===== src/rtl/counter_pkg.sv =====
// Shared defaults and enumerations for the up/down counter block.
// Latency: n/a (types and constants only).
// Backpressure: n/a (no handshakes).
package counter_pkg;

    localparam int DEF_WIDTH   = 8;
    localparam int DEF_PRESC_W = 4;

    typedef enum logic {DIR_DOWN = 1'b0, DIR_UP = 1'b1} dir_t;
    typedef enum logic {MODE_WRAP = 1'b0, MODE_SAT = 1'b1} mode_t;

endpackage


===== src/rtl/tick_prescaler.sv =====
// Clock-enable divider: tick is high on every (presc+1)th enabled cycle.
// Latency: tick is combinational from the registered prescaler count.
// Backpressure: none; en gates the advance, sync_clr restarts the count.
// Ports: clk, rst_n (async, active-low), en, presc (ratio minus one),
//        sync_clr (restart at 0), tick (count-enable strobe).
module tick_prescaler
    import counter_pkg::*;
#(
    parameter int PRESC_W = DEF_PRESC_W
) (
    input  logic               clk,
    input  logic               rst_n,
    input  logic               en,
    input  logic [PRESC_W-1:0] presc,
    input  logic               sync_clr,
    output logic               tick
);

    logic [PRESC_W-1:0] psc;

    // Equality only: if presc drops below psc the count must run all the way
    // round through 2^PRESC_W before it matches again.
    assign tick = en && (psc == presc);

    always_ff @(posedge clk or negedge rst_n) begin
        if (!rst_n) begin
            psc <= '0;
        end else if (sync_clr || tick) begin
            psc <= '0;
        end else if (en) begin
            psc <= psc + 1'b1;
        end
    end

endmodule


===== src/rtl/updown_counter.sv =====
// Up/down modulo counter with wrap/saturate modes, load/clear and prescaled tick.
// Latency: value and tc update one clock after the qualifying tick/clear/load.
// Backpressure: none; en stalls the prescaler, clear > load > tick > hold.
// Ports: clk, rst_n (async, active-low), en, presc, dir, sat, limit, clear,
//        load, load_val; outputs value, tc (registered), at_zero, at_limit.
module updown_counter
    import counter_pkg::*;
#(
    parameter int WIDTH   = DEF_WIDTH,
    parameter int PRESC_W = DEF_PRESC_W
) (
    input  logic               clk,
    input  logic               rst_n,
    input  logic               en,
    input  logic [PRESC_W-1:0] presc,
    input  logic               dir,
    input  logic               sat,
    input  logic [WIDTH-1:0]   limit,
    input  logic               clear,
    input  logic               load,
    input  logic [WIDTH-1:0]   load_val,
    output logic [WIDTH-1:0]   value,
    output logic               tc,
    output logic               at_zero,
    output logic               at_limit
);

    logic             tick;
    dir_t             dir_e;
    mode_t            mode_e;
    logic [WIDTH-1:0] inc_val;
    logic [WIDTH-1:0] dec_val;
    logic [WIDTH-1:0] nxt_value;
    logic             nxt_tc;
    logic [WIDTH-1:0] load_clamp;

    tick_prescaler #(
        .PRESC_W (PRESC_W)
    ) u_tick_prescaler (
        .clk      (clk),
        .rst_n    (rst_n),
        .en       (en),
        .presc    (presc),
        .sync_clr (clear | load),
        .tick     (tick)
    );

    assign dir_e    = dir_t'(dir);
    assign mode_e   = mode_t'(sat);
    assign at_zero  = (value == '0);
    assign at_limit = (value == limit);

    assign load_clamp = (load_val > limit) ? limit : load_val;

    // Next state for a tick. inc_val/dec_val are only used where they cannot
    // overflow: up only when value < limit, down only when value > 0.
    always_comb begin
        inc_val   = value + 1'b1;
        dec_val   = value - 1'b1;
        nxt_value = value;
        nxt_tc    = 1'b0;
        if (value > limit) begin
            // Limit was lowered under the count: snap back in range.
            nxt_value = limit;
            nxt_tc    = 1'b1;
        end else if (dir_e == DIR_UP) begin
            if (value == limit) begin
                if (mode_e == MODE_WRAP) begin
                    nxt_value = '0;
                    nxt_tc    = 1'b1;
                end
            end else begin
                nxt_value = inc_val;
                nxt_tc    = (mode_e == MODE_SAT) && (inc_val == limit);
            end
        end else begin
            if (value == '0) begin
                if (mode_e == MODE_WRAP) begin
                    nxt_value = limit;
                    nxt_tc    = 1'b1;
                end
            end else begin
                nxt_value = dec_val;
                nxt_tc    = (mode_e == MODE_SAT) && (dec_val == '0);
            end
        end
    end

    always_ff @(posedge clk or negedge rst_n) begin
        if (!rst_n) begin
            value <= '0;
            tc    <= 1'b0;
        end else if (clear) begin
            value <= '0;
            tc    <= 1'b0;
        end else if (load) begin
            value <= load_clamp;
            tc    <= 1'b0;
        end else if (tick) begin
            value <= nxt_value;
            tc    <= nxt_tc;
        end else begin
            tc    <= 1'b0;
        end
    end

endmodule


===== config.mk =====
export PLATFORM = ihp-sg13g2
export DESIGN_NAME = updown_counter
export DESIGN_NICKNAME = d
export VERILOG_FILES = /design/src/rtl/counter_pkg.sv /design/src/rtl/tick_prescaler.sv /design/src/rtl/updown_counter.sv
export SDC_FILE = /design/constraint.sdc
export NUM_CORES = 1
export LEC_CHECK = 0
export ABC_AREA = 1
export BUFFER_PORTS_ARGS = -buffer_cell sg13g2_buf_2
export CORE_ASPECT_RATIO = 0.8
export CORE_MARGIN = 20
export CORE_UTILIZATION = 63
export DETAILED_ROUTE_END_ITERATION = 10
export MAX_ROUTING_LAYER = Metal4
export PLACE_DENSITY = 0.95
export SLEW_MARGIN = 5
export SYNTH_ARGS = -nofsm -noshare
export SYNTH_HDL_FRONTEND = slang
export SYNTH_SLANG_ARGS = --single-unit
export TNS_END_PERCENT = 50

===== constraint.sdc =====
create_clock -name clk -period 2 [get_ports clk]
set_clock_uncertainty 0.1 [all_clocks]
set_input_delay 0.3 -clock clk [delete_from_list [all_inputs] [get_ports clk]]
set_output_delay 0.3 -clock clk [all_outputs]
set_load 0.02 [all_outputs]

Word-level counts from Yosys, hierarchy flattened
Index checks and enable logic that the tools add are counted.
- register bits after elaboration: 13
- input bits: 27
- word-level logic and storage cells: 43
- $add $sub $neg: 3
- multiplexer cells: 20
- order comparisons: 2
- eq/ne operators: 5
- bitwise gates (word level): 1
- reductions and logical operators: 9
- operator list (kind ; count):
    8-bit 2-to-1 mux ; 10
    8-bit == test ; 2
    8-bit > comparator ; 2
    8-bit zero test ; 2
    6-bit by 5-bit inequality test with 1-bit output, second input constant ; 2
    8-bit by 1-bit adder with 8-bit output, second input constant ; 1
    1-bit 2-to-1 mux ; 8
    4-bit 2-to-1 mux ; 2
    8-bit by 1-bit subtractor with 8-bit output, second input constant ; 1
    4-bit by 1-bit adder with 4-bit output, second input constant ; 1
    4-bit == test ; 1
    1-bit logical AND ; 3
    3-bit AND reduction ; 1
    3-bit nonzero test ; 1
    2-bit nonzero test ; 1
    1-bit logical OR ; 1
    1-bit bitwise OR ; 1

Logic depth before layout (Yosys ltp)
Gate-level depths: netlist of run 1.
- depth after elaboration: 9
- gate-level depth with buffers: 14

Cells and area by module
A second synthesis of run 1 with hierarchy kept.
- cell total of the unflattened synthesis: 313
- area total of the unflattened synthesis: 3313.0 sq um
- by module, submodules not included (module ; area an instance (sq um) ; cells an instance ; instances):
    updown_counter ; 2843.1 ; 281 ; 1
    tick_prescaler ; 469.9 ; 32 ; 1

Worst setup path before layout of run 1
No wires, ideal clock.
- kind: reg-to-reg
- start: register value[2]
- end: register value[6]
- arrival: 1.220 ns
- slack: 0.560 ns
- library setup time: 0.120 ns
- cell stages (with the launch flop): 13
- cells stage by stage: dfrbpq_1 > inv_1 > nor2_2 > nand2_1 > nor2_2 > nand2_1 > xnor2_1 > nand2_1 > nand2_1 > nor2b_1 > nor2_1 > nor3_1 > nor2_1
- word-level cells in the longest chain between the ends: 7
- ends and longest elaborated chain (item ; line ; source):
    from (decl) ; updown_counter.sv:22 ; output logic [WIDTH-1:0] value,
    from (signal assigned) ; updown_counter.sv:97 ; value <= load_clamp;
    from (signal assigned) ; updown_counter.sv:100 ; value <= nxt_value;
    8-bit by 1-bit subtractor with 8-bit output (tied with other cells) ; updown_counter.sv:59 ; dec_val = value - 1'b1;
    8-bit 2-to-1 mux (on tied branches) ; updown_counter.sv:77, updown_counter.sv:67 ;
    8-bit 2-to-1 mux ; updown_counter.sv:66 ; end else if (dir_e == DIR_UP) begin
    8-bit 2-to-1 mux ; updown_counter.sv:62 ; if (value > limit) begin
    8-bit 2-to-1 mux ; updown_counter.sv:99 ; end else if (tick) begin
    8-bit 2-to-1 mux ; updown_counter.sv:96 ; end else if (load) begin
    8-bit 2-to-1 mux ; updown_counter.sv:93 ; end else if (clear) begin
Parallel ways exist; a longest one is shown, timed or not. The select of a mux whose other input is x is not followed.
A chain may end at the register's enable or synchronous reset.

Worst setup path after layout of run 1
- start: register value[1]
- end: output at_zero
- word-level cells in the longest chain between the ends: 1
- ends and longest elaborated chain (item ; line ; source):
    8-bit zero test ; updown_counter.sv:50 ; assign at_zero = (value == '0);
    to (decl) ; updown_counter.sv:24 ; output logic at_zero,
No other way between the ends.

==> key figures, run 1 <==
Die
  • Row cnt: 15
  • Area enclosed by the die boundary: 12260 um2
  • # IOs: 38
  • Initial Utilization: 70.33%
  • Horizontal die dimension: 118.9 um
  • Well-tap cell count: 0
  • Core box area: 4463 um2
  • Die outline height: 103.1 um

Setup path
  • Kind of launch point of the worst setup path: register
  • Bufs and invs on worst path: 3
  • Data arrival time at the worst-slack endpoint: 1.36 ns
  • Type of the worst setup path: reg2out
  • Crit-path cells: nor3_2, nand2_2, nor2_2, nand3_1, buf_1, inv_1, buf_2
  • Cell with the biggest individual delay on the critical path: sg13g2_dfrbpq_1
  • Data required, critical path: 1.60 ns
  • Family with the most delay on the worst path: simple AND/OR/NAND/NOR gates
  • Slowest stage delay, CP: 0.27 ns
  • Worst Setup End Kind: output pin
  • Maximum fanout along the worst path: 8

Placement
  • Detailed placement HPWL: 5957 um
  • IO Port Bufs: 37
  • Routability congestion estimate: 0.6057
  • Total placed instance area: 3476 um2

Clock network
  • Clock buffers created by TritonCTS: 3
  • Clock latency reported for the late side of the worst-skew pair: 0.17 ns
  • H-tree depth: 1
  • Reg clk slew, reported paths: 0.05 ns
  • Deepest clock path buffer count: 2
  • Post-CTS resize count: 0
  • Clock tree from TritonCTS: built
  • Number of sinks driven by the clock tree: 13
  • Count of hold buffers inserted by post-cts repair: 0
  • Root cell of the clock tree: sg13g2_buf_4
  • Post-CTS setup buffers: 0

Cells and area
  • Final cell area excluding filler cells: 3525 um2
  • Net total in the final layout: 380
  • Filler Cells Inserted: 227
  • Fraction of final layout cells with drive strength greater than 1: 14.77%
  • Area added between synthesis and finish: 12.31%
  • Antenna diode instance count: 0

Timing
  • Final cycle utilization of the critical path: 87.99%
  • Worst slew pin tran: 0.2841 ns
  • Setup repair after global routing missed its margin: false
  • Final Hold Vio Count: 0
  • Crit path time final: 1.760 ns
  • Worst relative slew slack: 88.67%
  • Maximum clock rate: 568.2 MHz
  • Number of max-fanout violations in the final report: 0
  • Final Max Slew Viols: 0
  • Final setup TNS: 0 ns
  • Total setup violations reported at the end of the flow: 0
  • Worst hold slack: 0.2201 ns

Pwr
  • Internal cell power: 0.0005890 W
  • Switching power: 0.0003237 W
  • Share of total power in the clock network: 12.1%
  • Logic pwr share: 41.6%
  • Net Sw Frac: 35.46%
  • Part of the power in registers: 46.3%
  • Leakage dissipation: 73.41 nW
  • Total power divided by cell area: 258.9 nW/um2
  • Largest vdd supply drop: 4.920 mV

Yosys
  • Synth Area per Inst: 10.19 um2
  • Post-synthesis cell area: 3139 um2
  • Syn Inst Count: 308
  • Synth Warn #: 1
  • Number of synthesized register bits: 13
  • Part of the Yosys area used for sequential elements: 20.29%
  • Post-synth net total: 335
  • Post-synthesis cell type count: 24

Global routing
  • Total overflow reported by the global router: 0
  • Antenna violations before repair: 0
  • Vias in the first global route: 1958
  • Global-route wire length before repair: 11510 um
  • Pin count of the biggest net entering global routing: 9
  • Overall track demand over capacity in global routing: 11.20%

Detailed routing
  • Total length of routed wires: 7111 um
  • First-iteration detailed-routing DRC count: 162
  • Detail Route Metal3 WL: 3257 um
  • Total number of vias: 1986
  • Detailed-route vias per instance: 5.642
  • Metal4 routed wirelength: 257 um
  • Detailed-routing wirelength on Metal2: 3597 um
  • Number of optimization iterations in the first detailed-route pass: 4
  • Post-detailed-route DRC marker count: 0
  • Antenna violation net count after detailed routing: 0
  • Post-DR wirelength/cell: 20.20 um

Hold path
  • Tightest Hold Check Type: in2reg

Status
  • Result of the run: finished clean

Job
  • Max-cap violations: 0
## final timing paths
path,start,end,slack [ns],cells after the start
min in group asynchronous,rst_n,u_tick_prescaler.psc[0],0.25,1
worst min register to register,u_tick_prescaler.psc[3],u_tick_prescaler.psc[3],0.23,2
worst max register to register,value[4],value[6],0.27,11
worst max-delay path,value[1],at_zero,0.24,7
max in group asynchronous,rst_n,tc,1.26,2
worst min-delay path,en,u_tick_prescaler.psc[0],0.22,3
## tightest hold or removal path, cell delays in order
cell and delay [ns]:
sg13g2_buf_2 0.07, sg13g2_nor2_1 0.05, sg13g2_nor3_1 0.04
## sequential cells by signal, indices dropped and copies added, names as in the netlist
name                  flops
value                     8
tc                        1
u_tick_prescaler.psc      4
## per-stage QoR
stage | util (%) | cells | worst slack [ns] | power [W]
3_3_place_gp | 77.89 | 348 | 0.3285 | 0.0007858
4_1_cts | 78.98 | 352 | 0.2597 | 0.0009057
3_5_place_dp | 77.89 | 348 | 0.2365 | 0.0007978
6_report | 78.98 | 352 | 0.2402 | 0.0009128
2_1_floorplan | - | 308 | 0.5605 | 0.0006855
5_1_grt | 78.98 | 352 | 0.1650 | 0.0009659
## per-layer routing
| metal | part of all wire, % | up-vias | GRT usage [%] |
|---|---|---|---|
| Metal4 | 3.6 | 0 | 0 |
| Metal1 | - | 1067 | - |
| Metal3 | 46 | 60 | 13.05 |
| Metal2 | 51 | 859 | 19.96 |
| Metal5 | 0 | - | - |
## final cells by class
class                   count  area (um2)  share of cell area (%)
clock inverters             1       5.443                  0.1544
repair buffers             44       386.5                   10.96
multi-input cells         257        2263                   64.18
flip-flops and latches     13       636.9                   18.06
inverters                  34       190.5                   5.404
clock buffers               3       43.55                   1.235
## kinds of logic (layout without fill, tap and decap cells)
family	Yosys count	after routing	share of synthesized area (%)
DFF	13	13	20.29
buffers and inverters	38	82	7.630
AOI/OAI and AO/OA	28	28	8.092
and+or+nand+nor	204	204	52.43
xor gates and xnor gates	25	25	11.56
## layout by cell type (no fill, tap or decap), types with 8 or more instances in the layout
cell,Yosys,final
sg13g2_a21oi_1,18,18
sg13g2_buf_2,2,37
sg13g2_dfrbpq_1,13,13
sg13g2_inv_1,33,34
sg13g2_nand2_1,79,79
sg13g2_nand3_1,26,26
sg13g2_nor2_1,56,56
sg13g2_nor2b_1,9,9
sg13g2_nor3_1,8,8
sg13g2_o21ai_1,10,10
sg13g2_xnor2_1,21,21
## cell usage after synthesis (all sizes together)
library cell | count | area share [%]
dfrbpq | 13 | 20
and2 | 4 | 1.2
xor2 | 4 | 1.8
nand4 | 3 | 1.0
inv | 34 | 6.1
o21ai | 10 | 2.9
nor3 | 9 | 2.8
a21oi | 18 | 5.2
nand2b | 3 | 0.87
buf | 4 | 1.6
nor4 | 3 | 1.0
nand3 | 26 | 7.5
xnor2 | 21 | 9.7
nor2 | 59 | 14
nor2b | 9 | 2.6
or2 | 1 | 0.29
nand3b | 1 | 0.40
nand2 | 86 | 21
## power groups by stage
stage                     Clock (W)  Sequential (W)  Combinational [W]
after floorplan                   0        0.000428           0.000258
after global placement            0        0.000425           0.000361
after detailed placement          0        0.000425           0.000373
after CTS                  0.000111        0.000421           0.000374
after global routing       0.000118        0.000425           0.000423
final                      0.000110        0.000422           0.000380
(Power assumes the default switching activity.)
==> inputs of run 2 (changes only) <==
--- a/config.mk
+++ b/config.mk
@@ -12,7 +12,7 @@
 export CORE_UTILIZATION = 63
 export DETAILED_ROUTE_END_ITERATION = 10
 export MAX_ROUTING_LAYER = Metal4
-export PLACE_DENSITY = 0.95
+export PLACE_DENSITY = 0.84
 export SLEW_MARGIN = 5
 export SYNTH_ARGS = -nofsm -noshare
 export SYNTH_HDL_FRONTEND = slang
==> key figures, run 2 (synthesis gave the netlist of run 1 again) <==
Status
  • Result of the run: finished clean

Clock network
  • Root cell of the clock tree: sg13g2_buf_4
  • Clock buffers created by TritonCTS: 3
  • Post-CTS setup buffers: 0
  • H-tree depth: 1
  • Reg clk slew, reported paths: 0.05 ns
  • Deepest clock path buffer count: 2
  • Clock tree from TritonCTS: built
  • Number of sinks driven by the clock tree: 13
  • Post-CTS resize count: 0
  • Count of hold buffers inserted by post-cts repair: 0
  • Clock latency reported for the late side of the worst-skew pair: 0.18 ns

Pwr
  • Total power divided by cell area: 259.5 nW/um2
  • Part of the power in registers: 46.0%
  • Leakage dissipation: 72.62 nW
  • Largest vdd supply drop: 1.710 mV
  • Switching power: 0.0003258 W
  • Share of total power in the clock network: 12.5%
  • Internal cell power: 0.0005891 W
  • Logic pwr share: 41.5%
  • Net Sw Frac: 35.61%

Die
  • Area enclosed by the die boundary: 12260 um2
  • Horizontal die dimension: 118.9 um
  • Die outline height: 103.1 um
  • Core box area: 4463 um2
  • Well-tap cell count: 0
  • Initial Utilization: 70.33%
  • Row cnt: 15
  • # IOs: 38

Global routing
  • Antenna violations before repair: 0
  • Total overflow reported by the global router: 0
  • Vias in the first global route: 2007
  • Global-route wire length before repair: 11560 um
  • Pin count of the biggest net entering global routing: 9
  • Overall track demand over capacity in global routing: 11.33%

Setup path
  • Slowest stage delay, CP: 0.29 ns
  • Critical register-to-register path startpoint: value[7]
  • Type of the worst setup path: reg2reg
  • Worst reg-to-reg path cell count: 11
  • Register-to-register path setup slack: 0.27 ns
  • Worst Setup End Kind: register
  • Destination of the worst register-to-register timing path: value[0]
  • Data arrival time at the worst-slack endpoint: 1.69 ns
  • Bufs and invs on worst path: 2
  • Maximum fanout along the worst path: 7
  • Kind of launch point of the worst setup path: register
  • Cell with the biggest individual delay on the critical path: sg13g2_dfrbpq_1
  • Family with the most delay on the worst path: simple AND/OR/NAND/NOR gates
  • Crit-path most repeated cell: sg13g2_nand2_2
  • Data required, critical path: 1.96 ns
  • Crit-path cells: xnor2_1, nand2_2, nor3_1, nand2_2, nand2_2, nand3_1, nand2_2, buf_1, inv_4, nor2_1, a21oi_1

Cells and area
  • Area of combinational cells with multiple inputs: 2263 um2
  • Register with the most flip-flops: value
  • Final Instance Count excl. Fillers: 352
  • Largest registers: value: 8 flops, u_tick_prescaler.psc: 4 flops, tc: 1 flops
  • Net total in the final layout: 380
  • Fraction of final layout cells with drive strength greater than 1: 14.77%
  • Most common library cell in the layout ignoring fill and taps: sg13g2_nand2_1
  • Area added between synthesis and finish: 12.31%
  • Antenna diode instance count: 0
  • Sequential cell area: 636.9 um2
  • Commonest non-fill, non-tap cells in the layout: 79 x sg13g2_nand2_1, 56 x sg13g2_nor2_1, 37 x sg13g2_buf_2, 34 x sg13g2_inv_1, 26 x sg13g2_nand3_1
  • Final cell area excluding filler cells: 3525 um2
  • Filler Cells Inserted: 234
  • Max FFs per register: 8

Placement
  • Total instance count after detailed placement: 348
  • DP Worst Slack: 0.2472 ns
  • IO Port Bufs: 37
  • Detailed placement HPWL: 5913 um
  • Routability congestion estimate: 0.6169
  • Total placed instance area: 3476 um2

Detailed routing
  • Number of optimization iterations in the first detailed-route pass: 4
  • Post-detailed-route DRC marker count: 0
  • First-iteration detailed-routing DRC count: 131
  • Total length of routed wires: 6998 um
  • Post-DR wirelength/cell: 19.88 um
  • Total number of vias: 1967
  • Detailed-route vias per instance: 5.588
  • Antenna violation net count after detailed routing: 0

Timing
  • Crit path time final: 1.729 ns
  • Final Max Slew Viols: 0
  • Number of max-fanout violations in the final report: 0
  • Worst relative slew slack: 89.05%
  • Final cycle utilization of the critical path: 86.46%
  • Maximum clock rate: 578.3 MHz
  • Smallest setup slack after layout: 0.2708 ns
  • Total setup violations reported at the end of the flow: 0
  • Final Hold Vio Count: 0
  • Worst slew pin tran: 0.2745 ns
  • Final setup TNS: 0 ns
  • Setup repair after global routing missed its margin: false

Hold path
  • Tightest Hold Check Type: in2reg
  • Hold Path End: u_tick_prescaler.psc[0]
  • Hold Path Origin: en
  • Count of cells along the worst hold path: 3

Job
  • Max-cap violations: 0
==> run 2: cell counts in the layout (fill, tap and decap cells not counted) <==
Identical to the previous run, type by type.
==> run 2: per-stage QoR <==
stage               hold slack (ns)  total power, W  util, %
global placement             0.2204       0.0007872    77.89
floorplan                    0.2034       0.0006855        -
finish                       0.2209       0.0009149    78.98
CTS                          0.2128       0.0009111    78.98
global route                 0.2238       0.0009741    78.98
detailed placement           0.2223       0.0007972    77.89
==> run 2: power groups by stage <==
stage | Clock (W) | Sequential, W | Combinational, W
after detailed placement | 0 | 0.000425 | 0.000372
after floorplan | 0 | 0.000428 | 0.000258
after global placement | 0 | 0.000425 | 0.000363
after CTS | 0.000117 | 0.000421 | 0.000373
final | 0.000114 | 0.000421 | 0.000380
after global routing | 0.000126 | 0.000424 | 0.000424
==> run 2: layer usage <==
metal | global-route usage (%) | vias up | wire length, um
Metal5 | - | - | 0
Metal2 | 19.54 | 858 | 3458
Metal4 | 0 | 0 | 137
Metal3 | 13.70 | 41 | 3401
Metal1 | - | 1068 | -
==> run 2: final cells by class <==
| type | count | share of cell area, % |
|---|---|---|
| Multi-Input combinational cell | 257 | 64.18 |
| Clock buffer | 3 | 1.235 |
| Sequential cell | 13 | 18.06 |
| Clock inverter | 1 | 0.1544 |
| Inverter | 34 | 5.404 |
| Timing Repair Buffer | 44 | 10.96 |
==> run 2: how the worst max path moves through the flow <==
stage	start	to	slack (ns)	cells after the start
global placement	limit[7]	value[6]	0.31	12
detailed placement	limit[7]	value[0]	0.25	12
floorplan	value[2]	value[6]	0.56	12
finish	value[7]	value[0]	0.27	11
CTS	value[1]	at_zero	0.31	7
global route	value[7]	value[0]	0.13	11
==> run 2: worst reg2reg max path: cells and delay by family (launching register included) <==
| kind | cells | stage delay (ns) |
|---|---|---|
| and+or+nand+nor | 7 | 0.76 |
| DFF | 1 | 0.29 |
| buffers and inverters | 2 | 0.23 |
| xor gates and xnor gates | 1 | 0.19 |
| AOI/OAI and AO/OA | 1 | 0.05 |
==> inputs of run 3 (changes only) <==
--- a/config.mk
+++ b/config.mk
@@ -9,10 +9,11 @@
 export BUFFER_PORTS_ARGS = -buffer_cell sg13g2_buf_2
 export CORE_ASPECT_RATIO = 0.8
 export CORE_MARGIN = 20
-export CORE_UTILIZATION = 63
+export CORE_UTILIZATION = 50
 export DETAILED_ROUTE_END_ITERATION = 10
 export MAX_ROUTING_LAYER = Metal4
-export PLACE_DENSITY = 0.84
+export PLACE_DENSITY = 0.68
+export REMOVE_ABC_BUFFERS = 1
 export SLEW_MARGIN = 5
 export SYNTH_ARGS = -nofsm -noshare
 export SYNTH_HDL_FRONTEND = slang
==> key figures, run 3 (synthesis gave the netlist of run 1 again) <==
Timing
  • Crit path time final: 1.708 ns
  • Worst hold slack: 0.2319 ns
  • Setup repair after global routing missed its margin: false
  • Final Max Slew Viols: 0
  • Worst slew pin tran: 0.2958 ns
  • Final Hold Vio Count: 0
  • Total setup violations reported at the end of the flow: 0
  • Worst relative slew slack: 88.20%
  • Final setup TNS: 0 ns
  • Number of max-fanout violations in the final report: 0
  • Final cycle utilization of the critical path: 85.39%
  • Maximum clock rate: 585.6 MHz

Cells and area
  • Area added between synthesis and finish: 12.54%
  • Register with the most flip-flops: value
  • Net total in the final layout: 381
  • Most common library cell in the layout ignoring fill and taps: sg13g2_nand2_1
  • Fraction of final layout cells with drive strength greater than 1: 14.73%
  • Max FFs per register: 8
  • Largest registers: value: 8 flops, u_tick_prescaler.psc: 4 flops, tc: 1 flops
  • Commonest non-fill, non-tap cells in the layout: 79 x sg13g2_nand2_1, 56 x sg13g2_nor2_1, 37 x sg13g2_buf_2, 34 x sg13g2_inv_1, 26 x sg13g2_nand3_1
  • Antenna diode instance count: 0
  • Filler Cells Inserted: 396

Die
  • Row cnt: 18
  • Horizontal die dimension: 128.6 um
  • # IOs: 38
  • Initial Utilization: 52.23%
  • Core box area: 6009 um2
  • Area enclosed by the die boundary: 14260 um2
  • Well-tap cell count: 0
  • Die outline height: 110.9 um

Detailed routing
  • Detailed-route vias per instance: 5.448
  • Post-DR wirelength/cell: 20.26 um
  • Total number of vias: 1923
  • Antenna violation net count after detailed routing: 0
  • Detailed-routing wirelength on Metal2: 3535 um
  • Metal4 routed wirelength: 94 um
  • Number of optimization iterations in the first detailed-route pass: 4
  • Total length of routed wires: 7152 um
  • Detail Route Metal3 WL: 3522 um
  • First-iteration detailed-routing DRC count: 92
  • Max layer used: Metal4
  • Post-detailed-route DRC marker count: 0

Clock network
  • Clock latency reported for the late side of the worst-skew pair: 0.17 ns
  • Number of sinks driven by the clock tree: 13
  • Post-CTS setup buffers: 0
  • Root cell of the clock tree: sg13g2_buf_4
  • H-tree depth: 1
  • Reg clk slew, reported paths: 0.04 ns
  • Post-CTS resize count: 0
  • Count of hold buffers inserted by post-cts repair: 0
  • Clock buffers created by TritonCTS: 3
  • Deepest clock path buffer count: 2
  • Clock tree from TritonCTS: built

Pwr
  • Largest vdd supply drop: 7.715 mV
  • Total power divided by cell area: 256.6 nW/um2
  • Leakage dissipation: 161.0 nW

Setup path
  • Kind of launch point of the worst setup path: register
  • Cell with the biggest individual delay on the critical path: sg13g2_dfrbpq_1
  • Data arrival time at the worst-slack endpoint: 1.31 ns
  • Type of the worst setup path: reg2out
  • Crit-path cells: nor3_2, nand2_2, nor2_2, nand3_1, buf_1, inv_1, buf_2
  • Slowest stage delay, CP: 0.27 ns
  • Data required, critical path: 1.60 ns
  • Worst Setup End Kind: output pin
  • Maximum fanout along the worst path: 8

Placement
  • Detailed placement HPWL: 6030 um
  • Routability congestion estimate: 0.5934
  • IO Port Bufs: 37

Global routing
  • Antenna violations before repair: 0
  • Overall track demand over capacity in global routing: 10.08%
  • Total overflow reported by the global router: 0
  • Pin count of the biggest net entering global routing: 9
  • Vias in the first global route: 2059
  • Global-route wire length before repair: 12020 um

Hold path
  • Tightest Hold Check Type: in2reg

Status
  • Result of the run: finished clean

Job
  • Max-cap violations: 0
run 3: cell types whose count changed in the layout (fill, tap and decap cells not counted):
| cell | delta |
|---|---|
| sg13g2_buf_1 | +1 |
run 3: where the power goes:
part | total, W | switching [W] | internal (W)
registers | 0.000418 | 0.0000344 | 0.000384
logic | 0.000383 | 0.000233 | 0.000150
clock network | 0.000106 | 0.0000490 | 0.0000567
run 3: critical path: cells and delay by family, from the launching register on:
family	cells	cell delay, ns
and+or+nand+nor	4	0.55
buffers and inverters	3	0.31
DFF	1	0.27
run 3: metrics by stage:
step / cell area (um2) / util [%] / instances / setup slack, ns / total power (W)
floorplan: 3090 / - / 304 / 0.5239 / 0.0006741
global placement: 3484 / 57.97 / 349 / 0.2929 / 0.0007984
detailed placement: 3484 / 57.97 / 349 / 0.2247 / 0.0008005
CTS: 3533 / 58.79 / 353 / 0.2984 / 0.0009088
global route: 3533 / 58.79 / 353 / 0.07572 / 0.0009730
finish: 3533 / 58.79 / 353 / 0.2923 / 0.0009066
run 3: final timing paths:
kind | from | to | slack, ns | depth (start not counted)
max in group asynchronous | rst_n | value[4] | 1.28 | 2
worst min register to register | u_tick_prescaler.psc[3] | u_tick_prescaler.psc[3] | 0.23 | 2
min in group asynchronous | rst_n | u_tick_prescaler.psc[0] | 0.24 | 1
worst max-delay path | value[1] | at_zero | 0.29 | 7
worst min-delay path | en | u_tick_prescaler.psc[0] | 0.23 | 3
worst max register to register | value[7] | value[4] | 0.29 | 11
run 3: metal layers:
| layer | global-route usage [%] | vias up |
|---|---|---|
| Metal1 | - | 1070 |
| Metal2 | 16.33 | 824 |
| Metal3 | 13.06 | 29 |
| Metal4 | 0 | 0 |
| Metal5 | - | - |
run 3: area by class of cell:
class	count	area, um2	area share, %
multi-input combinational	257	2263	64.05
timing repair buffer	45	393.7	11.15
sequential	13	636.9	18.03
clock inverter	1	5.443	0.1541
inverter	34	190.5	5.393
clock buffer	3	43.55	1.233
